File: config.mk
export PLATFORM = ihp-sg13g2
export DESIGN_NAME = bit_serial_alu_ctrl
export DESIGN_NICKNAME = d
export VERILOG_FILES = /design/src/rtl/bit_serial_alu_ctrl.sv
export SDC_FILE = /design/constraint.sdc
export NUM_CORES = 1
export LEC_CHECK = 0
export BUFFER_PORTS_ARGS = -buffer_cell sg13g2_buf_2
export CELL_PAD_IN_SITES_DETAIL_PLACEMENT = 1
export CELL_PAD_IN_SITES_GLOBAL_PLACEMENT = 2
export CORE_MARGIN = 18
export CORE_UTILIZATION = 41
export CTS_CLUSTER_SIZE = 7
export DETAILED_ROUTE_END_ITERATION = 8
export GPL_TIMING_DRIVEN = 1
export PLACE_DENSITY_LB_ADDON = 0.05
export SLEW_MARGIN = 20
export SYNTH_ARGS = -nofsm -noshare
export SYNTH_HDL_FRONTEND = slang
export SYNTH_SLANG_ARGS = --single-unit
File: constraint.sdc
create_clock -name clk -period 3.4 [get_ports clk]
set_input_delay 0.51 -clock clk [delete_from_list [all_inputs] [get_ports clk]]
set_output_delay 0.51 -clock clk [all_outputs]
set_load 0.02 [all_outputs]
File: src/rtl/bit_serial_alu_ctrl.sv
// Bit-serial ALU controller: one 1-bit ALU slice stepped LSB first over WIDTH
// cycles per operation, with IDLE/RUN/DONE sequencing and registered results.
module bit_serial_alu_ctrl #(
  parameter int unsigned WIDTH = 32
) (
  input  logic             clk,
  input  logic             reset,
  input  logic             start,
  input  logic [WIDTH-1:0] a,
  input  logic [WIDTH-1:0] b,
  input  logic [2:0]       op,
  output logic             ready,
  output logic             done,
  output logic [WIDTH-1:0] result,
  output logic             zero,
  output logic             overflow
);

  localparam int unsigned CW = (WIDTH > 1) ? $clog2(WIDTH) : 1;

  typedef enum logic [1:0] {IDLE, RUN, DONE} state_t;

  state_t           state;
  logic [WIDTH-1:0] a_lat;
  logic [WIDTH-1:0] b_lat;
  logic [2:0]       op_lat;
  logic [WIDTH-1:0] work;
  logic [CW-1:0]    cnt;
  logic             carry;

  logic             bb;
  logic             g;
  logic             p;
  logic             s;
  logic             carry_nx;
  logic             rbit;
  logic             last;
  logic             ovf_c;
  logic             less_c;
  logic [WIDTH-1:0] res_c;

  // One-bit ALU slice on the current bit plus the final-result assembly
  always_comb begin
    bb       = b_lat[cnt] ^ op_lat[2];
    g        = a_lat[cnt] & bb;
    p        = a_lat[cnt] | bb;
    s        = a_lat[cnt] ^ bb ^ carry;
    carry_nx = g | (p & carry);
    case (op_lat[1:0])
      2'b00:   rbit = g;
      2'b01:   rbit = p;
      2'b10:   rbit = s;
      default: rbit = 1'b0;
    endcase
    last   = (cnt == CW'(WIDTH - 1));
    // carry into MSB is 'carry', carry out is 'carry_nx' on the last bit
    ovf_c  = op_lat[1] & (carry ^ carry_nx);
    less_c = s ^ carry ^ carry_nx;
    if (op_lat[1:0] == 2'b11) begin
      res_c = {{(WIDTH-1){1'b0}}, less_c};
    end else begin
      res_c = {rbit, work[WIDTH-1:1]};
    end
  end

  // Sequencer: latch on accept, shift one bit per RUN cycle, publish on DONE entry
  always_ff @(posedge clk) begin
    if (reset) begin
      state    <= IDLE;
      ready    <= 1'b1;
      done     <= 1'b0;
      result   <= '0;
      zero     <= 1'b1;
      overflow <= 1'b0;
      cnt      <= '0;
      carry    <= 1'b0;
      a_lat    <= '0;
      b_lat    <= '0;
      op_lat   <= '0;
      work     <= '0;
    end else begin
      case (state)
        IDLE: begin
          if (start) begin
            a_lat  <= a;
            b_lat  <= b;
            op_lat <= op;
            cnt    <= '0;
            carry  <= op[2];
            ready  <= 1'b0;
            state  <= RUN;
          end
        end
        RUN: begin
          work  <= {rbit, work[WIDTH-1:1]};
          carry <= carry_nx;
          cnt   <= cnt + CW'(1);
          if (last) begin
            result   <= res_c;
            zero     <= (res_c == '0);
            overflow <= ovf_c;
            done     <= 1'b1;
            state    <= DONE;
          end
        end
        DONE: begin
          done  <= 1'b0;
          ready <= 1'b1;
          state <= IDLE;
        end
        default: begin
          state <= IDLE;
          ready <= 1'b1;
          done  <= 1'b0;
        end
      endcase
    end
  end

endmodule

File: ihp-sg13g2_excerpts/config.mk
# From ihp-sg13g2/config.mk (excerpt)
# A value set with ?= is a default, which the design's own settings replace.
export DONT_USE_CELLS += \
sg13g2_lgcp_1 \
sg13g2_sighold \
sg13g2_slgcp_1 \
sg13g2_dfrbp_2
export CORE_MARGIN ?= 17.5
export PLACE_DENSITY ?= 0.65
export MIN_ROUTING_LAYER    ?= Metal2
export MAX_ROUTING_LAYER    ?= Metal5
File: ihp-sg13g2_excerpts/tech.lef
# From ihp-sg13g2/lef/sg13g2_tech.lef (excerpt)
LAYER Metal1
  TYPE ROUTING ;
  DIRECTION HORIZONTAL ;
  PITCH 0.42 ;
  WIDTH 0.16 ;
END Metal1
LAYER Metal2
  TYPE ROUTING ;
  DIRECTION VERTICAL ;
  PITCH 0.48 ;
  WIDTH 0.20 ;
END Metal2
LAYER Metal3
  TYPE ROUTING ;
  DIRECTION HORIZONTAL ;
  PITCH 0.42 ;
  WIDTH 0.20 ;
END Metal3
LAYER Metal4
  TYPE ROUTING ;
  DIRECTION VERTICAL ;
  PITCH 0.48 ;
  WIDTH 0.20 ;
END Metal4
LAYER Metal5
  TYPE ROUTING ;
  DIRECTION HORIZONTAL ;
  PITCH 0.42 ;
  WIDTH 0.20 ;
END Metal5
# From ihp-sg13g2/lef/sg13g2_stdcell.lef (excerpt)
SITE CoreSite
  CLASS CORE ;
  SIZE 0.48 BY 3.78 ;
END CoreSite
File: ihp-sg13g2_excerpts/setRC.tcl
# From ihp-sg13g2/setRC.tcl (excerpt)
# Resistance in kohm and capacitance in pF, per um of wire. Final timing uses extracted values instead.
set_layer_rc -layer Metal2 -resistance 2.53519E-03 -capacitance 1.69121E-04
set_layer_rc -layer Metal3 -resistance 1.54329E-03 -capacitance 1.82832E-04
set_layer_rc -layer Metal4 -resistance 6.31424E-04 -capacitance 1.66454E-04
set_layer_rc -layer Metal5 -resistance 6.84051E-04 -capacitance 8.57431E-05
set_wire_rc -signal -resistance 2.07259E-03 -capacitance 1.73072E-04
set_wire_rc -clock -resistance 2.48603E-03 -capacitance 1.44812E-04
File: ihp-sg13g2_excerpts/cells.lib
/* An excerpt, not the whole library; the values are those that the flow read. Cells: for some kinds
   of gate, the type with the most instances after synthesis of run 1. Some cells of the worst setup
   path after layout of run 1 are included. Some of that path's arcs have their delay table, in
   full. The other tables are samples, cut to their first index points. Other cells, attributes and
   tables are omitted. */
/* ihp-sg13g2/lib/sg13g2_stdcell_typ_1p20V_25C.lib */
library (sg13g2_stdcell_typ_1p20V_25C) {
  delay_model : table_lookup;
  capacitive_load_unit (1,pf);
  leakage_power_unit : "1pW";
  time_unit : "1ns";
  voltage_unit : "1V";
  nom_temperature : 25;
  nom_voltage : 1.2;
  operating_conditions (sg13g2_stdcell_typ_1p20V_25C) {
    process : 1;
    temperature : 25;
    voltage : 1.2;
  }
  power_lut_template (POWER_7x7ds1) {
    variable_1 : input_transition_time;
    variable_2 : total_output_net_capacitance;
  }
  lu_table_template (TIMING_DELAY_7x7ds1) {
    variable_1 : input_net_transition;
    variable_2 : total_output_net_capacitance;
  }
  power_lut_template (passive_POWER_7x1ds1) {
    variable_1 : input_transition_time;
  }
  cell (sg13g2_a21oi_1) {
    area : 9.072;
    cell_leakage_power : 114.477;
    pin (Y) {
      direction : "output";
      function : "!((A1*A2)+B1)";
    }
    pin (A1) {
      direction : "input";
      capacitance : 0.00301392;
    }
    pin (A2) {
      direction : "input";
      capacitance : 0.00304949;
    }
    pin (B1) {
      direction : "input";
      capacitance : 0.00287829;
    }
  }
  cell (sg13g2_dfrbpq_1) {
    area : 48.9888;
    cell_leakage_power : 510.516;
    pin (Q) {
      direction : "output";
      function : "IQ";
      timing () {
        related_pin : "CLK";
        timing_sense : non_unate;
        timing_type : rising_edge;
        cell_rise (TIMING_DELAY_7x7ds1) {
          index_1 ("0.0186, 0.0966, 0.174, 0.3294, 0.6408, 1.263, 2.5074");
          index_2 ("0.001, 0.0234, 0.039, 0.0648, 0.108, 0.18, 0.3");
          values ( \
            "0.156312, 0.221556, 0.264872, 0.336742, 0.456284, 0.655461, 0.98727", \
            "0.193883, 0.259702, 0.303134, 0.374646, 0.494267, 0.693571, 1.02603", \
            "0.219552, 0.28525, 0.328671, 0.400172, 0.519756, 0.718981, 1.05283", \
            "0.258003, 0.323679, 0.367198, 0.438686, 0.558207, 0.75734, 1.0894", \
            "0.313349, 0.378983, 0.422406, 0.494019, 0.613563, 0.812697, 1.14462", \
            "0.389671, 0.455303, 0.498808, 0.570266, 0.689911, 0.889149, 1.22102", \
            "0.492522, 0.55849, 0.601935, 0.673454, 0.793027, 0.992345, 1.32417" \
          );
        }
      }
    }
    pin (CLK) {
      direction : "input";
      capacitance : 0.00276968;
      internal_power () {
        rise_power (passive_POWER_7x1ds1) {
          index_1 ("0.0186, 0.0966, 0.174");
          values ( \
            "0.0110468, 0.0106605, 0.0106869" \
          );
        }
      }
    }
    pin (D) {
      direction : "input";
      capacitance : 0.00141962;
    }
    pin (RESET_B) {
      direction : "input";
      capacitance : 0.00508666;
    }
    ff (IQ,IQN) {
      clear : "RESET_B'";
      clocked_on : "CLK";
      next_state : "D";
    }
  }
  cell (sg13g2_nand2_1) {
    area : 7.2576;
    cell_leakage_power : 81.2456;
    pin (Y) {
      direction : "output";
      function : "!(A*B)";
      internal_power () {
        related_pin : "B";
        rise_power (POWER_7x7ds1) {
          index_1 ("0.0186, 0.0966");
          index_2 ("0.001, 0.0234, 0.039");
          values ( \
            "0.00191815, 0.00206323, 0.00203896", \
            "0.00176814, 0.00192937, 0.00193448" \
          );
        }
      }
    }
    pin (A) {
      direction : "input";
      capacitance : 0.00288593;
    }
    pin (B) {
      direction : "input";
      capacitance : 0.00297812;
    }
  }
  cell (sg13g2_nand3_1) {
    area : 9.072;
    pin (Y) {
      direction : "output";
      function : "!(A*B*C)";
      timing () {
        related_pin : "C";
        timing_sense : negative_unate;
        timing_type : combinational;
        cell_fall (TIMING_DELAY_7x7ds1) {
          index_1 ("0.0186, 0.0966, 0.174, 0.3294, 0.6408, 1.263, 2.5074");
          index_2 ("0.001, 0.0234, 0.039, 0.0648, 0.108, 0.18, 0.3");
          values ( \
            "0.0571511, 0.192513, 0.285443, 0.439264, 0.696317, 1.12471, 1.839", \
            "0.0828929, 0.223763, 0.317191, 0.471129, 0.728545, 1.15743, 1.87152", \
            "0.099889, 0.250183, 0.344842, 0.499122, 0.756678, 1.18554, 1.8998", \
            "0.123249, 0.295429, 0.395541, 0.55316, 0.811579, 1.24064, 1.95658", \
            "0.153729, 0.37037, 0.482429, 0.65214, 0.919915, 1.35218, 2.06685", \
            "0.191117, 0.4857, 0.621321, 0.817591, 1.11162, 1.56554, 2.29138", \
            "0.248953, 0.650458, 0.832689, 1.07665, 1.42319, 1.93123, 2.70611" \
          );
        }
      }
    }
    pin (A) {
      direction : "input";
      capacitance : 0.00287977;
    }
    pin (B) {
      direction : "input";
      capacitance : 0.00300949;
    }
    pin (C) {
      direction : "input";
      capacitance : 0.00297917;
    }
  }
}
Word level (Yosys, flattened, before mapping)
Index checks and enable logic that the tools add are counted.

Output and inout port bits: 36. Bits of input ports: 70. Register bits after elaboration: 143. Word-level logic and storage cells: 61.

Magnitude comparators: 1. Bitwise operators: 13. Eq/ne operators: 7. Add/subtract/negate cells: 1. Reductions and logical operators: 10. Multiplexer cells: 17.

Operators with widths (count): logical NOT 32 bit (1); two-way mux 32 bit (1); AND reduction 2 bit (6); binary-select mux 1 bit (select 5 bit) (2); one-hot mux 5 bit (2 select lines) (1); less-than comparator 5 x 6 -> 1 bit, second input constant (1); one-hot mux 1 bit (2 select lines) (3); bitwise XOR 1 bit (6); adder 5 x 1 -> 5 bit, second input constant (1); equality test 5 bit, second input constant (1); two-way mux 1 bit (5); two-way mux 5 bit (1); equality test 2 x 1 -> 1 bit, second input constant (2); equality test 2 bit, second input constant (2); logical NOT 2 bit (2); two-way mux 2 bit (2); != test 2 bit, second input constant (2); one-hot mux 2 bit (2 select lines) (1); bitwise AND 1 bit (3); one-hot mux 1 bit (3 select lines) (1); NOT 1 bit (2); bitwise OR 1 bit (2); nonzero test 2 bit (1).

Depth between registers and ports, before layout
Gate-level depths: netlist of run 1.

Depth after elaboration: 9. Mapped depth: 12. Mapped depth without buffers: 9.

Worst setup path after synthesis of run 1
No wires, ideal clock.

Path kind: register to register. Start: reg cnt[2]. End: reg overflow. Cell stages (with the launch flop): 12. Required time: 3.274 ns. Buffers on the path: 2. Data arrival time: 1.390 ns. Period minus slack after synthesis: 1.516 ns. Setup slack: 1.884 ns. Library setup time: 0.126 ns. Cell sequence: dfrbpq_1 -> buf_16 -> buf_16 -> mux2_1 -> nor3_1 -> nor4_1 -> nor4_2 -> xor2_1 -> and2_1 -> mux2_1 -> nand3_1 -> a21oi_1.

Word-level cells in the longest chain between the ends: 8. Elaborated cells on any way between the ends: 13. Those cells by class: 1 x eq/ne; 4 x mux; 7 x bitwise; 1 x reduce/logical.

Ends and longest elaborated chain: from (decl) (line 28) `logic [CW-1:0] cnt;`; from (signal assigned) (line 97) `cnt <= cnt + CW'(1);`; binary-select mux 1 bit (select 5 bit) (line 44) `bb = b_lat[cnt] ^ op_lat[2];`; two-way mux 1 bit (implied by the code) (line 44); bitwise XOR 1 bit (line 44); bitwise OR 1 bit (line 46) `p = a_lat[cnt] | bb;`; bitwise AND 1 bit (line 48) `carry_nx = g | (p & carry);`; bitwise OR 1 bit (line 48); bitwise XOR 1 bit (line 57) `ovf_c = op_lat[1] & (carry ^ carry_nx);`; bitwise AND 1 bit (line 57); to (signal assigned) (line 101) `overflow <= ovf_c;`; to (decl) (line 16) `output logic overflow`.

Parallel ways exist; a longest one is shown, timed or not. The select of a mux whose other input is x is not followed. A chain may end at the register's enable or synchronous reset.

Final worst setup path of run 1
Ends and elaborated chain as after synthesis.

The excerpt's cells in the synthesized netlist of run 1
Cells by type: nand2_1 (count 233, area of all instances 1691.0 sq um); dfrbpq_1 (count 142, area of all instances 6956.4 sq um); a21oi_1 (count 136, area of all instances 1233.8 sq um); nand3_1 (count 32, area of all instances 290.3 sq um); types not in the excerpt (25) (count 192, area of all instances 2256.9 sq um); total (count 735, area of all instances 12428.5 sq um).

Worst setup path after layout of run 1, arc by arc
With extracted wires. A load is pins plus wire; the timer also models wire resistance, so a delay can differ from the table's value at that load.

Path kind: register to register. Launch clock arrival: 0.3673 ns.

Arc by arc: dfrbpq_1 (arc CLK to Q, transitions rise to rise, input wire delay 0.0000 ns, input transition 0.0246 ns, fanout 8, load capacitance 0.0401 pF, arc delay 0.2707 ns, output arrival 0.6380 ns); buf_1 (arc A to X, transitions rise to rise, input wire delay 0.0002 ns, input transition 0.1676 ns, fanout 8, load capacitance 0.0487 pF, arc delay 0.2389 ns, output arrival 0.8771 ns); buf_1 (arc A to X, transitions rise to rise, input wire delay 0.0009 ns, input transition 0.2034 ns, fanout 7, load capacitance 0.0492 pF, arc delay 0.2483 ns, output arrival 1.1262 ns); mux2_1 (arc S to X, transitions rise to fall, input wire delay 0.0005 ns, input transition 0.2056 ns, fanout 1, load capacitance 0.0072 pF, arc delay 0.2177 ns, output arrival 1.3444 ns); o21ai_1 (arc A2 to Y, transitions fall to rise, input wire delay 0.0001 ns, input transition 0.0457 ns, fanout 1, load capacitance 0.0069 pF, arc delay 0.1109 ns, output arrival 1.4554 ns); nor4_1 (arc D to Y, transitions rise to fall, input wire delay 0.0001 ns, input transition 0.1066 ns, fanout 1, load capacitance 0.0064 pF, arc delay 0.0711 ns, output arrival 1.5266 ns); nor4_2 (arc B to Y, transitions fall to rise, input wire delay 0.0001 ns, input transition 0.0487 ns, fanout 1, load capacitance 0.0142 pF, arc delay 0.1956 ns, output arrival 1.7222 ns); xor2_1 (arc B to X, transitions rise to rise, input wire delay 0.0004 ns, input transition 0.1754 ns, fanout 6, load capacitance 0.0287 pF, arc delay 0.2888 ns, output arrival 2.0114 ns); and2_1 (arc A to X, transitions rise to rise, input wire delay 0.0002 ns, input transition 0.2571 ns, fanout 2, load capacitance 0.0085 pF, arc delay 0.1597 ns, output arrival 2.1713 ns); mux2_1 (arc A1 to X, transitions rise to rise, input wire delay 0.0000 ns, input transition 0.0527 ns, fanout 1, load capacitance 0.0040 pF, arc delay 0.0982 ns, output arrival 2.2696 ns); nand3_1 (arc C to Y, transitions rise to fall, input wire delay 0.0000 ns, input transition 0.0360 ns, fanout 1, load capacitance 0.0034 pF, arc delay 0.0777 ns, output arrival 2.3472 ns); a21oi_1 (arc A2 to Y, transitions fall to rise, input wire delay 0.0000 ns, input transition 0.0723 ns, fanout 1, load capacitance 0.0021 pF, arc delay 0.0810 ns, output arrival 2.4282 ns).

Data arrival time: 2.4283 ns. Required time: 3.6390 ns. Setup slack: 1.2107 ns.

==> results of run 1 <==
cell usage after synthesis, drive strengths merged, types with 4 or more instances:
cell,n
buf,62
a21oi,136
nor2b,5
nor3,9
a22oi,5
nand3,32
dfrbpq,142
inv,4
mux4,10
nor2,27
and2,5
nand2b,5
mux2,20
o21ai,15
nand2,233
nor4,13
final cells by class:
type	count	area share
flip-flops and latches	142	0.436
multi-input cells	526	0.305
clock buffers	49	0.0943
repair buffers	179	0.0935
tie cells	142	0.0646
clock inverters	14	0.00478
inverters	4	0.00137
flip-flops by register name, indices dropped and copies added (netlist names):
| signal | flops |
|---|---|
| a_lat | 32 |
| cnt | 5 |
| zero | 1 |
| state | 2 |
| op_lat | 3 |
| b_lat | 32 |
| done | 1 |
| carry | 1 |
| ready | 1 |
| result | 32 |
| work | 31 |
| overflow | 1 |
where the power goes:
part	switching (mW)	internal, mW
Combinational	0.113	0.0721
Clock	0.601	1.41
Sequential	0.0211	2.32
cells by family (layout without fill, tap and decap cells):
| family | count (synthesis) | count (layout) |
|---|---|---|
| mux | 30 | 30 |
| buf+inv | 66 | 246 |
| simple gates | 336 | 336 |
| flops | 142 | 142 |
| xor+xnor | 1 | 1 |
| other cells | 1 | 142 |
| compound gates | 159 | 159 |
worst max-delay path: cells and delay by family (launching register included):
family / cells / cell delay [ns]
buffers and inverters: 2 / 0.49
AO/OA/AOI/OAI: 2 / 0.19
AND/OR/NAND/NOR: 4 / 0.51
flip-flops: 1 / 0.27
multiplexers: 2 / 0.32
XOR/XNOR: 1 / 0.29
per-layer routing:
| metal | global-route usage | up-vias | wire length (um) |
|---|---|---|---|
| Metal2 | 0.213 | 2517 | 15300 |
| Metal4 | 0.0000998 | 0 | 231 |
| Metal5 | 0 | - | 0 |
| Metal3 | 0.115 | 53 | 10300 |
| Metal1 | - | 3102 | - |
worst min-delay path by stage:
stage / start / endpoint / slack, ns / depth (start not counted)
6_report: result[12]$_SDFFE_PP0P_ / result[12]$_SDFFE_PP0P_ / 0.29 / 2
5_1_grt: reset / b_lat[29]$_SDFFE_PP0P_ / 0.29 / 2
4_1_cts: reset / b_lat[24]$_SDFFE_PP0P_ / 0.29 / 2
3_5_place_dp: result[12]$_SDFFE_PP0P_ / result[12]$_SDFFE_PP0P_ / 0.29 / 2
3_3_place_gp: result[12]$_SDFFE_PP0P_ / result[12]$_SDFFE_PP0P_ / 0.28 / 2
2_1_floorplan: a_lat[20]$_SDFFE_PP0P_ / a_lat[20]$_SDFFE_PP0P_ / 0.28 / 2
stage by stage:
stage | hold WS, ns | power, mW | setup WS [ns] | instances | area [um^2]
floorplan | 0.277 | 2.47 | 1.88 | 876 | 13500
global placement | 0.282 | 2.53 | 1.34 | 993 | 14400
detailed placement | 0.286 | 2.54 | 1.21 | 993 | 14400
CTS | 0.292 | 4.56 | 1.20 | 1056 | 15900
global route | 0.294 | 4.67 | 0.984 | 1056 | 15900
finish | 0.289 | 4.53 | 1.21 | 1056 | 15900
==> results_dict.tcl, run 1 <==
set metrics [dict create \
    hold_viol 0 \
    reg2reg_from "cnt[2]$_SDFFE_PP0P_" \
    reg2reg_setup_slack_ns 1.21 \
    r2r-end "overflow$_SDFFE_PP0P_" \
    postRouteAntennaNets 0 \
    required_ns 3.64 \
    slowest_delay_ns 0.29 \
    crit_fanout 8 \
    initial_core_util 0.421 \
    die_y_um 210 \
    min_path_type "reg2reg" \
    cts.sinks 142 \
    endpoint_kind "flip-flop" \
    drc 0 \
    p_per_area_nw_per_um2 284 \
    diodes 0 \
    cp.arrival_ns 2.43 \
    n_fill_cell 2004 \
    place_congestion 0.523 \
    dr.pass1.iters 4 \
    area_growth_pct 28.3 \
    finalCritPeriodShare 0.644 \
    min_period_ns 2.19 \
    grt_pass1_vias 6264 \
    portBuffers 105 \
    p_leak_nw 834 \
    max_freq_mhz 457 \
    cts_tree "built" \
    hold_buffers 0 \
    drv_fanout 1 \
    multiInputGateArea_um2 4860 \
    cts_setup_buffers 0 \
    ys.flop_type "dfrbpq_1" \
    setup_viol 0 \
    ys_seq_elements 142 \
    startpoint "cnt[2]$_SDFFE_PP0P_" \
    io_pins 106 \
    die_area_um2 44100 \
    vdd_drop_max_mv 8.97 \
    synth_compound_area_frac 0.118 \
    routedWlPerCell_um 24.5 \
    fp.dieW_um 210 \
    clkLatencyLatePin_ns 0.37 \
    grt_antenna_before_repair 0 \
    drt_iter0_drc 294 \
    synth_comb_area_leader "simple AND/OR/NAND/NOR gates" \
    synth.top_cell.area_share 0.560 \
    synthTopCellsByArea "dfrbpq_1 (56%), nand2_1 (14%), a21oi_1 (9.9%)" \
    drv_slew 0 \
    track_usage 0.0790 \
    n_tap_cell 0 \
    cap_violations 0 \
    final_common_cell "nand2_1" \
    drive_gt1_frac 0.151 \
    overflow 0 \
    viasPerCell 5.37 \
    slew_headroom 0.844 \
    status "finished, violations left" \
    clock_skew_ns 0.00744 \
    tns_ns 0 \
    fin_util 0.539 \
    fp.coreArea_um2 29600 \
    criticalPathCategory "reg2reg" \
    synth-simple-area-share 0.213 \
    crit_slowest_cell "xor2_1" \
    syn_inst 735 \
    cts_buffers 49 \
    worst_pin_slew_ns 0.390 \
    cts_resized 0 \
    violations "max-fanout violations" \
    yosysSeqAreaShare 0.560 \
    r2r_cells 11 \
    h-tree-depth 5 \
    yosys-mux-area-fraction 0.0599 \
    synth_top_cell_by_area "dfrbpq_1" \
    rows 45 \
    nets 1114 \
    cts_max_path_buffers 3 \
    synth_area_um2 12400 \
    endpoint "overflow$_SDFFE_PP0P_" \
    grt_max_degree 17 \
    yosys_warnings 1 \
    dp_hpwl_um 20200 \
    layout_common_cells "nand2_1 (233), dfrbpq_1 (142), tiehi (142), a21oi_1 (136), buf_2 (106)" \
    synth.distinct_cells 29 \
    dr_total_vias 5672 \
    worstPathCellList "buf_1 > buf_1 > mux2_1 > o21ai_1 > nor4_1 > nor4_2 > xor2_1 > and2_1 > mux2_1 > nand3_1 > a21oi_1" \
    rsz0062_at_grt "no" \
    root_buffer "buf_8" \
    wirelength_um 25800 \
    synth-xor-area-share 0.00117 \
    regArea_um2 6960 \
    synth.avg_cell_area_um2 16.9 \
    grt_first_pass_wirelength_um 41300 \
    path_clk_slew_ns 0.03 \
    startpoint_type "flip-flop" \
]
Note: power is estimated with default switching activity, not from simulation.
==> run 2: changes to the inputs <==
--- a/config.mk
+++ b/config.mk
@@ -5,11 +5,12 @@
 export SDC_FILE = /design/constraint.sdc
 export NUM_CORES = 1
 export LEC_CHECK = 0
+export ABC_AREA = 1
 export BUFFER_PORTS_ARGS = -buffer_cell sg13g2_buf_2
 export CELL_PAD_IN_SITES_DETAIL_PLACEMENT = 1
 export CELL_PAD_IN_SITES_GLOBAL_PLACEMENT = 2
 export CORE_MARGIN = 18
-export CORE_UTILIZATION = 41
+export CORE_UTILIZATION = 34
 export CTS_CLUSTER_SIZE = 7
 export DETAILED_ROUTE_END_ITERATION = 8
 export GPL_TIMING_DRIVEN = 1
==> constraint.sdc (replaced) <==
create_clock -name clk -period 1.8 [get_ports clk]
set_input_delay 0.27 -clock clk [delete_from_list [all_inputs] [get_ports clk]]
set_output_delay 0.27 -clock clk [all_outputs]
set_load 0.02 [all_outputs]
==> run 2 against run 1 <==
Net effect:
- the run still ends with max-fanout violations unresolved
- worst hold slack worse by 0.22 ns
- clock power grew 91%
- clock-buffer cell count did not move
- non-clock buffer count increased by 36
- worst setup slack worse by 1.1 ns
- design area rose by 3.5%
- utilization is 8.4 points lower
- synthesized area increased by 0.69%
- power grew 97%
- combinational power grew to 3.0 times the previous value
- via count up 8.5%
- global-route usage decreased by 0.26 points
- largest power group unchanged
==> results_dict.tcl, run 2 <==
set metrics [dict create \
    slew_headroom 0.867 \
    drv_fanout 1 \
    track_usage 0.0764 \
    vdd_drop_max_mv 6.30 \
    path_clk_slew_ns 0.03 \
    dr_total_vias 6156 \
    fp.dieW_um 228 \
    n_fill_cell 2568 \
    hold_depth 3 \
    fin_util 0.456 \
    max_freq_mhz 597 \
    crit_fanout 6 \
    multiInputGateArea_um2 4300 \
    grt_max_degree 17 \
    diodes 0 \
    combPwrFrac 0.063 \
    ys_seq_elements 142 \
    syn_inst 791 \
    drt_iter0_drc 236 \
    p_leak_nw 1220 \
    routedWlPerCell_um 25.5 \
    die_y_um 228 \
    reg2reg_setup_slack_ns 0.12 \
    nets 1209 \
    rows 50 \
    internal_power_mw 7.33 \
    synth_top_cell_by_area "dfrbpq_1" \
    worst_pin_slew_ns 0.334 \
    cts_tree "built" \
    grt_first_pass_wirelength_um 45600 \
    seq_power_share 0.507 \
    violations "max-fanout violations" \
    synth.top_cell.area_share 0.556 \
    synth.distinct_cells 25 \
    layout_common_cells "o21ai_1 (144), a21oi_1 (143), tiehi (142), dfrbpq_1 (139), inv_1 (118)" \
    dp_hpwl_um 23100 \
    synth_commonest_cells "a21oi_1 (146), o21ai_1 (144), dfrbpq_1 (142)" \
    yosys_warnings 1 \
    initial_core_util 0.346 \
    criticalPathCategory "reg2reg" \
    cp.arrival_ns 1.93 \
    overflow 0 \
    postRouteAntennaNets 0 \
    p_total_mw 8.93 \
    slowest_delay_ns 0.23 \
    clock_skew_ns 0.00368 \
    crit_slowest_cell "dfrbpq_2" \
    startpoint_type "flip-flop" \
    viasPerCell 5.35 \
    p_clk_frac 0.429 \
    wirelength_um 29300 \
    io_pins 106 \
    hold_viol 0 \
    die_area_um2 51900 \
    fp.coreArea_um2 36200 \
    yosysSeqAreaShare 0.556 \
    setup_viol 0 \
    dr.pass1.iters 4 \
    p_per_area_nw_per_um2 541 \
    min_period_ns 1.68 \
    endpoint_kind "flip-flop" \
    cts_max_path_buffers 3 \
    h-tree-depth 5 \
    sw_frac_of_total 0.179 \
    drv_slew 0 \
    cp_common_cell "nand3_1" \
    clkLatencyLatePin_ns 0.37 \
    cts_buffers 49 \
    netSwitchingPower_mw 1.60 \
    required_ns 2.05 \
    place_congestion 0.475 \
    area_growth_pct 31.8 \
    regArea_um2 6960 \
    worst-path-stages 15 \
    synth.avg_cell_area_um2 15.8 \
    drc 0 \
    min_path_type "in2reg" \
    grt_antenna_before_repair 0 \
    ys.flop_type "dfrbpq_1" \
    rsz0062_at_grt "yes" \
    worstPathBufferInverterCount 2 \
    synthTopCellsByArea "dfrbpq_1 (56%), a21oi_1 (11%), o21ai_1 (10%)" \
    worstPathCellList "buf_8 > buf_16 > nand3_1 > nand2_1 > nor2_2 > nand2_1 > nand3_1 > nand3_1 > nand3_1 > nand3_1 > nand3_1 > nand3_1 > a21oi_2 > nand2_2 > nand2_2" \
    drive_gt1_frac 0.189 \
    n_tap_cell 0 \
    final_common_cell "o21ai_1" \
    status "finished, violations left" \
    cap_violations 0 \
    hold_buffers 0 \
    portBuffers 105 \
    yosysMostFrequentCell "a21oi_1" \
    cp_top_family "simple AND/OR/NAND/NOR gates" \
    top_regs "a_lat x32, b_lat x32, result x32" \
    synth_area_um2 12500 \
    grt_pass1_vias 6764 \
    cts.sinks 142 \
    finalCritPeriodShare 0.931 \
    root_buffer "buf_8" \
    r2r_cells 15 \
]
-- run 2: changes by cell type after synthesis, moves of 8 or more --
cell	delta
buf_1	-8
nand2_1	-160
nand2_2	+10
a21oi_1	+10
nor4_1	-11
mux4_1	-10
a21oi_2	+8
o21ai_1	+129
inv_1	+101
mux2_1	-20
nand3_1	+18
-- run 2: cell type report --
class	count	area share
sequential	142	0.422
tie	142	0.0625
clock inverter	14	0.00462
timing repair buffer	215	0.121
inverter	110	0.0378
multi-input combinational	479	0.261
clock buffer	49	0.0912
-- run 2: repair_timing --
action                     in CTS  in global routing
gates cloned                    0                  0
pin swaps                       1                 21
resized for setup               1                 28
setup buffers                   1                  7
setup endpoints to repair       2                 28
-- run 2: path summary, 6_finish.rpt --
kind | start | endpoint
max | cnt[0]$_SDFFE_PP0P_ | zero$_SDFFE_PP1P_
min | a[18] | a_lat[18]$_SDFFE_PP0P_
max reg2reg | cnt[0]$_SDFFE_PP0P_ | zero$_SDFFE_PP1P_
min reg2reg | b_lat[5]$_SDFFE_PP0P_ | b_lat[5]$_SDFFE_PP0P_
-- run 2: cell families (layout without fill, tap and decap cells) --
logic type,after synthesis,count (layout),synth area share
other,1,142,0.000580
buffers and inverters,169,388,0.103
flip-flops,142,142,0.556
AND/OR/NAND/NOR,177,177,0.116
AO/OA/AOI/OAI,302,302,0.224
-- run 2: layer usage --
metal / track usage / vias to the layer above / routed length (um)
Metal2: 0.203 / 2791 / 17200
Metal1: - / 3330 / -
Metal5: 0 / - / 0
Metal3: 0.112 / 35 / 11900
Metal4: 0 / 0 / 173
-- run 2: worst register-to-register path: stages, from the launching register on --
cell      delay (ns)
dfrbpq_2        0.23
buf_8           0.10
buf_16          0.07
nand3_1         0.04
nand2_1         0.07
nor2_2          0.06
nand2_1         0.05
nand3_1         0.05
nand3_1         0.15
nand3_1         0.13
nand3_1         0.20
nand3_1         0.08
nand3_1         0.12
a21oi_2         0.10
nand2_2         0.07
nand2_2         0.03
-- run 2: per-stage QoR --
stage	cell area (um^2)	setup TNS (ns)	hold WS, ns	std cells	setup slack [ns]
global route	16500	-0.112	0.0367	1151	-0.0510
CTS	16300	0	0.0384	1144	0.0194
detailed placement	14700	-0.00812	0.290	1080	-0.00812
finish	16500	0	0.0658	1151	0.124
floorplan	13500	0	0.266	932	0.354
global placement	14700	0	0.290	1080	0.0867
-- run 2: power groups by stage --
stage	Combinational (mW)	Sequential (mW)	Clock, mW
finish	0.565	4.53	3.84
global placement	0.520	4.56	0
detailed placement	0.535	4.56	0
global route	0.649	4.54	4.05
CTS	0.540	4.53	3.89
floorplan	0.364	4.54	0
==> run 3: changes to the inputs <==
--- a/config.mk
+++ b/config.mk
@@ -14,7 +14,9 @@
 export CTS_CLUSTER_SIZE = 7
 export DETAILED_ROUTE_END_ITERATION = 8
 export GPL_TIMING_DRIVEN = 1
+export HOLD_SLACK_MARGIN = 0.12
 export PLACE_DENSITY_LB_ADDON = 0.05
+export REMOVE_ABC_BUFFERS = 1
 export SLEW_MARGIN = 20
 export SYNTH_ARGS = -nofsm -noshare
 export SYNTH_HDL_FRONTEND = slang
==> run 3 against run 2 <==
Net effect:
- the run still ends with max-fanout violations unresolved
- sequential power about the same
- sequential share of layout area down 2.4 points
- register-to-register slack worse by 0.08 ns
- design area up 6.1%
- clock skew up 0.0060 ns
- worst hold slack better by 0.21 ns
- combinational power up 15%
- global-route usage about the same
- clock-buffer cell count unchanged
- first-iteration DRC count up 0.85%
- largest cell class unchanged
==> results_dict.tcl, run 3 (same netlist as run 2, synthesis figures left out) <==
set metrics [dict create \
    status "finished, violations left" \
    violations "max-fanout violations" \
    cp.arrival_ns 2.01 \
    portBuffers 105 \
    required_ns 2.05 \
    max_freq_mhz 568 \
    cts_buffers 49 \
    fp.coreArea_um2 36200 \
    preCtsSetupSlack_ns -0.0614 \
    root_buffer "buf_8" \
    drive_gt1_frac 0.177 \
    criticalPathCategory "reg2reg" \
    cap_violations 0 \
    dp_hpwl_um 22700 \
    dr.pass1.iters 4 \
    regArea_um2 6960 \
    drv_fanout 1 \
    min_period_ns 1.76 \
    drv_slew 0 \
    n_fill_cell 2507 \
    fp.dieW_um 228 \
    diodes 0 \
    vdd_drop_max_mv 9.57 \
    p_leak_nw 1170 \
    layout_common_cells "o21ai_1 (144), a21oi_1 (144), tiehi (142), dfrbpq_1 (140), buf_2 (124)" \
    rows 50 \
    cts.sinks 142 \
    r2r_cells 16 \
    cts_max_path_buffers 3 \
    rsz0062_at_grt "yes" \
    cts_tree "built" \
    setup_viol 0 \
    place_congestion 0.501 \
    p_per_area_nw_per_um2 513 \
    grt_antenna_before_repair 0 \
    worst_pin_slew_ns 0.352 \
    hold_depth 3 \
    clock_skew_ns 0.00964 \
    hold_viol 0 \
    nets 1276 \
    grt_pass1_vias 7076 \
    wirelength_um 29500 \
    io_pins 106 \
    slew_headroom 0.859 \
    grt_first_pass_wirelength_um 46300 \
    worst_slack_ns 0.0407 \
    multiInputGateArea_um2 4280 \
    dr_total_vias 6311 \
    drt_iter0_drc 238 \
    clkLatencyLatePin_ns 0.37 \
    drc 0 \
    min_path_type "in2reg" \
    top_regs "a_lat x32, b_lat x32, result x32" \
    overflow 0 \
    area_growth_pct 39.9 \
    postRouteAntennaNets 0 \
    viasPerCell 5.18 \
    hold_ws_ns 0.272 \
    routedWlPerCell_um 24.2 \
    track_usage 0.0763 \
    path_clk_slew_ns 0.03 \
    die_area_um2 51900 \
    die_y_um 228 \
    fin_util 0.484 \
    endpoint_kind "flip-flop" \
    grt_max_degree 17 \
    finalCritPeriodShare 0.977 \
    n_tap_cell 0 \
    crit_fanout 8 \
    startpoint_type "flip-flop" \
    initial_core_util 0.346 \
    h-tree-depth 5 \
]
==> run 3: power by group <==
part	switching [mW]	internal (mW)
sequential	0.0628	4.47
combinational	0.369	0.280
clock	1.15	2.66
==> run 3: path summary, 6_finish.rpt <==
check                         from               endpoint  slack (ns)
min reg2reg  b_lat[8]$_SDFFE_PP0P_  b_lat[8]$_SDFFE_PP0P_        0.29
max reg2reg    cnt[0]$_SDFFE_PP0P_      zero$_SDFFE_PP1P_        0.04
max            cnt[0]$_SDFFE_PP0P_      zero$_SDFFE_PP1P_        0.04
min                          reset  overflow$_SDFFE_PP0P_        0.27
==> run 3: layout make-up <==
cell class              instances  area share
inverters                     110      0.0357
clock inverters                14     0.00435
flip-flops and latches        142       0.398
repair buffers                282       0.173
clock buffers                  49      0.0859
multi-input cells             479       0.244
tie cells                     142      0.0589
==> run 3: repair_timing <==
| item | in CTS | in global routing |
|---|---|---|
| endpoints found under the setup margin | 5 | 17 |
| hold buffers | 67 | 0 |
| setup buffers | 2 | 9 |
| hold endpoints to repair | 67 | 0 |
| resized for setup | 2 | 22 |
| pin swaps | 2 | 10 |
==> run 3: critical path, stage by stage (launching register included) <==
cell,delay [ns]
dfrbpq_2,0.23
buf_8,0.10
buf_16,0.07
nand3_1,0.04
nand2_1,0.07
nor2_1,0.10
nand2_1,0.08
nand3_1,0.06
nand3_1,0.13
nand3_1,0.13
nand3_1,0.22
nand3_1,0.09
nand3_1,0.11
nand2_2,0.05
nand2_2,0.09
nand2_2,0.05
nand2_2,0.04
==> run 3: layer usage <==
layer   part of all wire  track usage  wire length, um  vias to the layer above
Metal1                 -            -                -                     3455
Metal2              0.55        0.188            16200                     2822
Metal3              0.45        0.124            13100                       34
Metal5                 0            0                0                        -
Metal4            0.0060            0              178                        0
==> run 3: per-stage QoR <==
| step | std cells | TNS [ns] | power, mW | instance area, um^2 |
|---|---|---|---|---|
| after floorplan | 873 | -224.64 | 4.88 | 12900 |
| after detailed placement | 1077 | -0.145 | 5.10 | 14600 |
| after global routing | 1218 | -0.398 | 9.30 | 17500 |
| final | 1218 | 0 | 8.99 | 17500 |
| after CTS | 1209 | 0 | 9.03 | 17300 |
| after global placement | 1077 | 0 | 5.08 | 14600 |
